==> src/rtl/mxv_result_serializer.sv <==
// Captures wide mxv result words into a small FIFO and streams them out one element per cycle.
// Optional XOR checksum of emitted elements is enabled by defining MXV_RESULT_CHECKSUM_EN.
module mxv_result_serializer #(
    parameter int unsigned element_width = 32,
    parameter int unsigned no_of_units   = 8,
    parameter int unsigned fifo_depth    = 4,
    parameter int unsigned index_width   = 32
) (
    input  logic                                 clk,
    input  logic                                 reset,
    input  logic                                 start,
    input  logic [index_width-1:0]               total_elements,
    input  logic                                 in_valid,
    input  logic [no_of_units*element_width-1:0] in_data,
    output logic                                 out_valid,
    input  logic                                 out_ready,
    output logic [element_width-1:0]             out_data,
    output logic [index_width-1:0]               out_index,
    output logic [$clog2(fifo_depth):0]          fifo_level,
    output logic                                 overflow,
    output logic                                 done
`ifdef MXV_RESULT_CHECKSUM_EN
    ,
    output logic [element_width-1:0]             checksum
`endif
);
    localparam int unsigned AddrW = $clog2(fifo_depth);
    localparam int unsigned SubW  = (no_of_units > 1) ? $clog2(no_of_units) : 1;
    localparam int unsigned WordW = no_of_units * element_width;

    localparam logic [AddrW:0]           DepthCnt = (AddrW + 1)'(fifo_depth);
    localparam logic [AddrW:0]           PtrOne   = (AddrW + 1)'(1);
    localparam logic [SubW-1:0]          SubLast  = SubW'(no_of_units - 1);
    localparam logic [SubW-1:0]          SubOne   = SubW'(1);
    localparam logic [index_width-1:0]   IdxOne   = index_width'(1);

    typedef enum logic [1:0] {StIdle, StRun, StDone} state_e;

    state_e                   state_q, state_d;
    logic [WordW-1:0]         mem_q [fifo_depth];
    logic [AddrW:0]           wr_ptr_q, wr_ptr_d;
    logic [AddrW:0]           rd_ptr_q, rd_ptr_d;
    logic [SubW-1:0]          sub_q, sub_d;
    logic [index_width-1:0]   out_index_q, out_index_d;
    logic [index_width-1:0]   total_q, total_d;
    logic [element_width-1:0] out_data_q, out_data_d;
    logic                     out_valid_q, out_valid_d;
    logic                     overflow_q, overflow_d;

    logic [AddrW:0] level;
    logic           full;
    logic           accept;
    logic           last;
    logic           wrap;
    logic           push;

    // Element 0 sits in the most significant bits of the word.
    function automatic logic [element_width-1:0] pick(input logic [WordW-1:0] word,
                                                      input logic [SubW-1:0]  sel);
        logic [WordW-1:0] shifted;
        shifted = word >> ((no_of_units - 1 - 32'(sel)) * element_width);
        return shifted[element_width-1:0];
    endfunction

    assign level  = wr_ptr_q - rd_ptr_q;
    assign full   = (level == DepthCnt);
    assign accept = out_valid_q && out_ready;
    assign last   = accept && (out_index_q == total_q - IdxOne);
    assign wrap   = accept && (sub_q == SubLast);

    always_comb begin
        state_d     = state_q;
        wr_ptr_d    = wr_ptr_q;
        rd_ptr_d    = rd_ptr_q;
        sub_d       = sub_q;
        out_index_d = out_index_q;
        total_d     = total_q;
        out_data_d  = out_data_q;
        out_valid_d = 1'b0;
        overflow_d  = overflow_q;
        push        = 1'b0;

        if (start) begin
            wr_ptr_d    = '0;
            rd_ptr_d    = '0;
            sub_d       = '0;
            out_index_d = '0;
            out_data_d  = '0;
            overflow_d  = 1'b0;
            total_d     = total_elements;
            state_d     = (total_elements == '0) ? StDone : StRun;
        end else begin
            unique case (state_q)
                StRun: begin
                    if (accept) begin
                        out_index_d = out_index_q + IdxOne;
                        sub_d       = wrap ? '0 : sub_q + SubOne;
                    end
                    if (last) begin
                        // Drop the rest of the head word and anything queued behind it.
                        state_d  = StDone;
                        wr_ptr_d = '0;
                        rd_ptr_d = '0;
                        sub_d    = '0;
                    end else begin
                        if (wrap) begin
                            rd_ptr_d = rd_ptr_q + PtrOne;
                        end
                        if (in_valid) begin
                            if (!full || wrap) begin
                                push     = 1'b1;
                                wr_ptr_d = wr_ptr_q + PtrOne;
                            end else begin
                                overflow_d = 1'b1;
                            end
                        end
                        // Output stage reloads from words already stored, so a push into an
                        // empty FIFO becomes visible one cycle after fifo_level rises.
                        if (wr_ptr_q != rd_ptr_d) begin
                            out_valid_d = 1'b1;
                            out_data_d  = pick(mem_q[rd_ptr_d[AddrW-1:0]], sub_d);
                        end
                    end
                end
                default: ;
            endcase
        end
    end

    always_ff @(posedge clk) begin
        if (push) begin
            mem_q[wr_ptr_q[AddrW-1:0]] <= in_data;
        end
    end

    always_ff @(posedge clk or negedge reset) begin
        if (!reset) begin
            state_q     <= StIdle;
            wr_ptr_q    <= '0;
            rd_ptr_q    <= '0;
            sub_q       <= '0;
            out_index_q <= '0;
            total_q     <= '0;
            out_data_q  <= '0;
            out_valid_q <= 1'b0;
            overflow_q  <= 1'b0;
        end else begin
            state_q     <= state_d;
            wr_ptr_q    <= wr_ptr_d;
            rd_ptr_q    <= rd_ptr_d;
            sub_q       <= sub_d;
            out_index_q <= out_index_d;
            total_q     <= total_d;
            out_data_q  <= out_data_d;
            out_valid_q <= out_valid_d;
            overflow_q  <= overflow_d;
        end
    end

`ifdef MXV_RESULT_CHECKSUM_EN
    logic [element_width-1:0] checksum_q, checksum_d;

    always_comb begin
        checksum_d = checksum_q;
        if (start) begin
            checksum_d = '0;
        end else if (accept) begin
            checksum_d = checksum_q ^ out_data_q;
        end
    end

    always_ff @(posedge clk or negedge reset) begin
        if (!reset) begin
            checksum_q <= '0;
        end else begin
            checksum_q <= checksum_d;
        end
    end

    assign checksum = checksum_q;
`endif

    assign out_valid  = out_valid_q;
    assign out_data   = out_data_q;
    assign out_index  = out_index_q;
    assign fifo_level = level;
    assign overflow   = overflow_q;
    assign done       = (state_q == StDone);

endmodule

==> config.mk <==
export PLATFORM = asap7
export DESIGN_NAME = mxv_result_serializer
export DESIGN_NICKNAME = d
export VERILOG_FILES = /design/src/rtl/mxv_result_serializer.sv
export SDC_FILE = /design/constraint.sdc
export NUM_CORES = 1
export LEC_CHECK = 0
export ABC_CLOCK_PERIOD_IN_PS = 450
export BUFFER_PORTS_ARGS = -buffer_cell BUFx2_ASAP7_75t_R
export CAP_MARGIN = 40
export CORE_MARGIN = 2.5
export CORE_UTILIZATION = 55
export CORNER = TC
export CTS_BUF_LIST = BUFx4_ASAP7_75t_R BUFx8_ASAP7_75t_R BUFx16f_ASAP7_75t_R
export DETAILED_ROUTE_END_ITERATION = 12
export PLACE_DENSITY_LB_ADDON = 0.15
export SLEW_MARGIN = 10
export SYNTH_ARGS = -nofsm -noshare
export SYNTH_HDL_FRONTEND = slang
export SYNTH_SLANG_ARGS = --single-unit
==> constraint.sdc <==
# times in ps, capacitances in fF
create_clock -name clk -period 450 [get_ports clk]
set_input_delay 22.5 -clock clk [delete_from_list [all_inputs] [get_ports clk]]
set_output_delay 22.5 -clock clk [all_outputs]
set_load 2 [all_outputs]
==> reports/qor.yml <==
routed_wl_mm: 24.7
cts_tree: "built"
worstHoldPathType: "input pin to flip-flop"
clkTransAtPathRegs_ps: 18
ys_types: 45
max_slew.worst_pin.slew_ps: 202
rows: 141
finalMaxSlewViolations: 0
synth_ff_type: "DFFHQNx1"
critPathMostFrequentCell: "OR3x1"
cp_max_fo: 51
place_hpwl_mm: 16.3
clock-root-buffer: "BUFx8"
synth_cells: 6728
fin_crit_ps: 506
path_class: "flip-flop to flip-flop"
critPathLaunchType: "flip-flop"
fin_crit_sh_pct: 112
yosys_warnings: 1
core_mm2: 0.00146
final_layout_size_suffix_gt1_share_pct: 40.3
clock_path_buffers: 3
cts_buffers: 60
num_antenna_cells: 0
detail-route-antenna-nets: 0
max_freq_mhz: 1980
grt_pass1_vias: 60500
drt_first_iter_violations: 1822
vdd_drop_max_mv: 7.54
worst_hold_slack_ps: 9.89
finalHoldViolCount: 0
endpoint_kind: "flip-flop"
path_cells: "OR3x1 > NOR3x1 > XNOR2x2 > BUFx3 > BUFx6f > AND2x2 > OA33x2 > AND3x1 > OR3x1 > OAI22x1"
cp_slowest_cell: "XNOR2x2"
nets: 8669
crit_arrival_ps: 594
p_leak_uw: 0.992
start_util_pct: 55.4
synth.avg_cell_area_um2: 0.120
drt_pass1_iterations: 6
fin_ws_ps: -55.9
slew_headroom_pct: 36.9
totalPowerFinal_uw: 10500
run_status: "finished, violations left"
rsz0062_at_grt: "true"
cts.sinks: 1133
die_y_um: 43.3
insertion_delay_ps: 116
synth_seq_area_share_pct: 42.2
io_pins: 363
wire_per_inst_um: 2.81
slowest_delay_ps: 72
fin_skew_ps: 14.5
p_per_area_mw_per_mm2: 10700
grt_util_all_layers_pct: 15.0
vias_per_cell: 7.93
async_reset_ff_share_pct: 9.62
die_w_um: 43.3
cpLargestDelayFamily: "simple AND/OR/NAND/NOR gates"
grt_max_degree: 107
syn-cell-area_um2: 806
crit_required_ps: 538
cts_max_level: 2
grt_pass1_wl_mm: 35.6
fillers: 7507
post-route-util_pct: 67.5
grt_overflow_total: 0
drc: 0
gp_congestion: 0.604
crit_buf_inv: 2
syn_to_final_growth_pct: 22.0
violations: "negative setup slack"
yosys_register_bits: 1133
die_area_mm2: 0.00187
setup_violations: 1073
max_cap_viol_count: 0
vias: 69600
numPortBuffers: 362
==> metrics by stage <==
| step | worst slack (ps) | cells | setup TNS (ps) | area (um2) |
|---|---|---|---|---|
| final | -55.9 | 8776 | -41748 | 983 |
| after detailed placement | -41.4 | 7414 | -28878 | 856 |
| after floorplan | -16.8 | 6836 | -2081 | 813 |
| after global placement | -37.4 | 7414 | -24314 | 856 |
| after CTS | -44.3 | 8737 | -33656 | 972 |
| after global routing | -58.8 | 8776 | -49946 | 983 |
==> power breakdown <==
part           internal [uW]  switching (uW)  leakage, uW
combinational           1840            1190        0.706
clock                   1080            1070       0.0370
sequential              4780             574        0.249
total                   7710            2840        0.992
==> kinds of logic after synthesis <==
| family | after synthesis | synth area share, % |
|---|---|---|
| other | 1 | 0.00543 |
| buffers and inverters | 1695 | 11.6 |
| xor gates and xnor gates | 71 | 1.42 |
| DFF | 1133 | 42.2 |
| and+or+nand+nor | 2362 | 26.4 |
| AOI/OAI and AO/OA | 1465 | 18.3 |
| adders and majority gates | 1 | 0.0253 |
==> placed cells by master, fill, tap and decap left out, types with 180 or more instances in the layout <==
| cell type | netlist | final |
|---|---|---|
| AND3x1 | 1050 | 1050 |
| OR3x1 | 565 | 565 |
| DFFHQNx1 | 1024 | 1024 |
| BUFx6f | 5 | 180 |
| OA21x2 | 556 | 556 |
| BUFx2 | 490 | 1566 |
| INVx1 | 1117 | 1117 |
| AND2x2 | 421 | 421 |
| BUFx3 | 62 | 222 |
| AO21x1 | 700 | 699 |
==> tightest hold or removal path: stages <==
cell	delay [ps]
BUFx2	16
BUFx2	20
BUFx2	20
BUFx2	23
AND3x1	16
AO21x1	17
==> cells in the mapped netlist, types with 3 or more instances <==
library cell / n / area share [%]
XNOR2x1: 4 / 0.087
OA211x2: 50 / 0.72
DFFHQNx1: 1024 / 37
AO32x1: 5 / 0.072
OR3x1: 565 / 6.1
DFFASRHQNx1: 109 / 5.1
BUFx2: 490 / 4.4
AND5x2: 3 / 0.11
OR2x2: 20 / 0.22
NOR3x1: 4 / 0.080
OA21x2: 556 / 7.0
BUFx3: 62 / 0.67
BUFx12f: 4 / 0.13
NAND2x2: 4 / 0.072
OAI22x1: 36 / 0.65
OR4x1: 45 / 0.57
XNOR2x2: 42 / 0.84
AND5x1: 9 / 0.13
NOR2x1: 38 / 0.41
XOR2x2: 25 / 0.50
NAND2x1: 46 / 0.50
OA33x2: 64 / 1.2
AO21x1: 700 / 7.6
BUFx6f: 5 / 0.090
AND4x1: 54 / 0.68
OR5x1: 99 / 1.4
AOI21x1: 4 / 0.058
OAI21x1: 6 / 0.087
AND2x2: 421 / 4.6
INVx1: 1117 / 6.1
AOI22x1: 4 / 0.072
BUFx4f: 17 / 0.25
OA222x2: 32 / 0.69
AND3x1: 1050 / 11
==> final cells by class <==
class                      count  area [um2]  area share [%]
inverter                    1117        48.9            4.97
timing repair buffer        2055         182            18.5
clock inverter                23        1.82           0.185
tap                          353        10.3            1.05
sequential                  1133         340            34.6
multi-input combinational   3899         372            37.9
clock buffer                  87        22.9            2.33
tie                          109        4.77           0.485
==> per-layer routing <==
layer | vias to the layer above | wire [um] | part of all wire (%) | GRT usage [%]
M1 | 25700 | - | - | -
M2 | 37200 | 8450 | 34 | 35.9
M3 | 6054 | 11500 | 47 | 29.5
M4 | 535 | 3820 | 16 | 4.26
M5 | 4 | 891 | 3.6 | 3.31
M6 | 0 | 0 | 0 | 0
M7 | - | 0 | 0 | 0
==> path summary, 6_finish.rpt <==
path / startpoint / end / slack, ps / cells past startpoint
setup / recovery: sub_q[0]$_DFFE_PN0P_ / out_data[5]$_DFFE_PN0P_ / -56 / 10
hold / removal: in_data[158] / mem_q[2][158]$_DFFE_PP_ / 10 / 6
setup reg to reg: sub_q[0]$_DFFE_PN0P_ / out_data[5]$_DFFE_PN0P_ / -56 / 10
hold reg to reg: out_data[0]$_DFFE_PN0P_ / out_data[0]$_DFFE_PN0P_ / 58 / 1
max in group asynchronous: reset / out_data[18]$_DFFE_PN0P_ / 311 / 9
min in group asynchronous: reset / state_q[0]$_DFFE_PN0P_ / 30 / 8
==> sequential cells by signal, indices dropped and copies added (netlist names) <==
register   count
mem_q       1024
out_data      32
out_index     32
out_valid      1
overflow       1
rd_ptr_q       3
state_q        2
sub_q          3
total_q       32
wr_ptr_q       3
==> timing repair <==
action,4_1_cts,5_1_grt
setup buffers,4,14
setup endpoints to repair,1069,1074
hold buffers,1203,0
resized for setup,32,86
gates cloned,6,25
pin swaps,20,30
endpoints found under the hold margin,1199,0
Power figures use the tool's default switching activity.
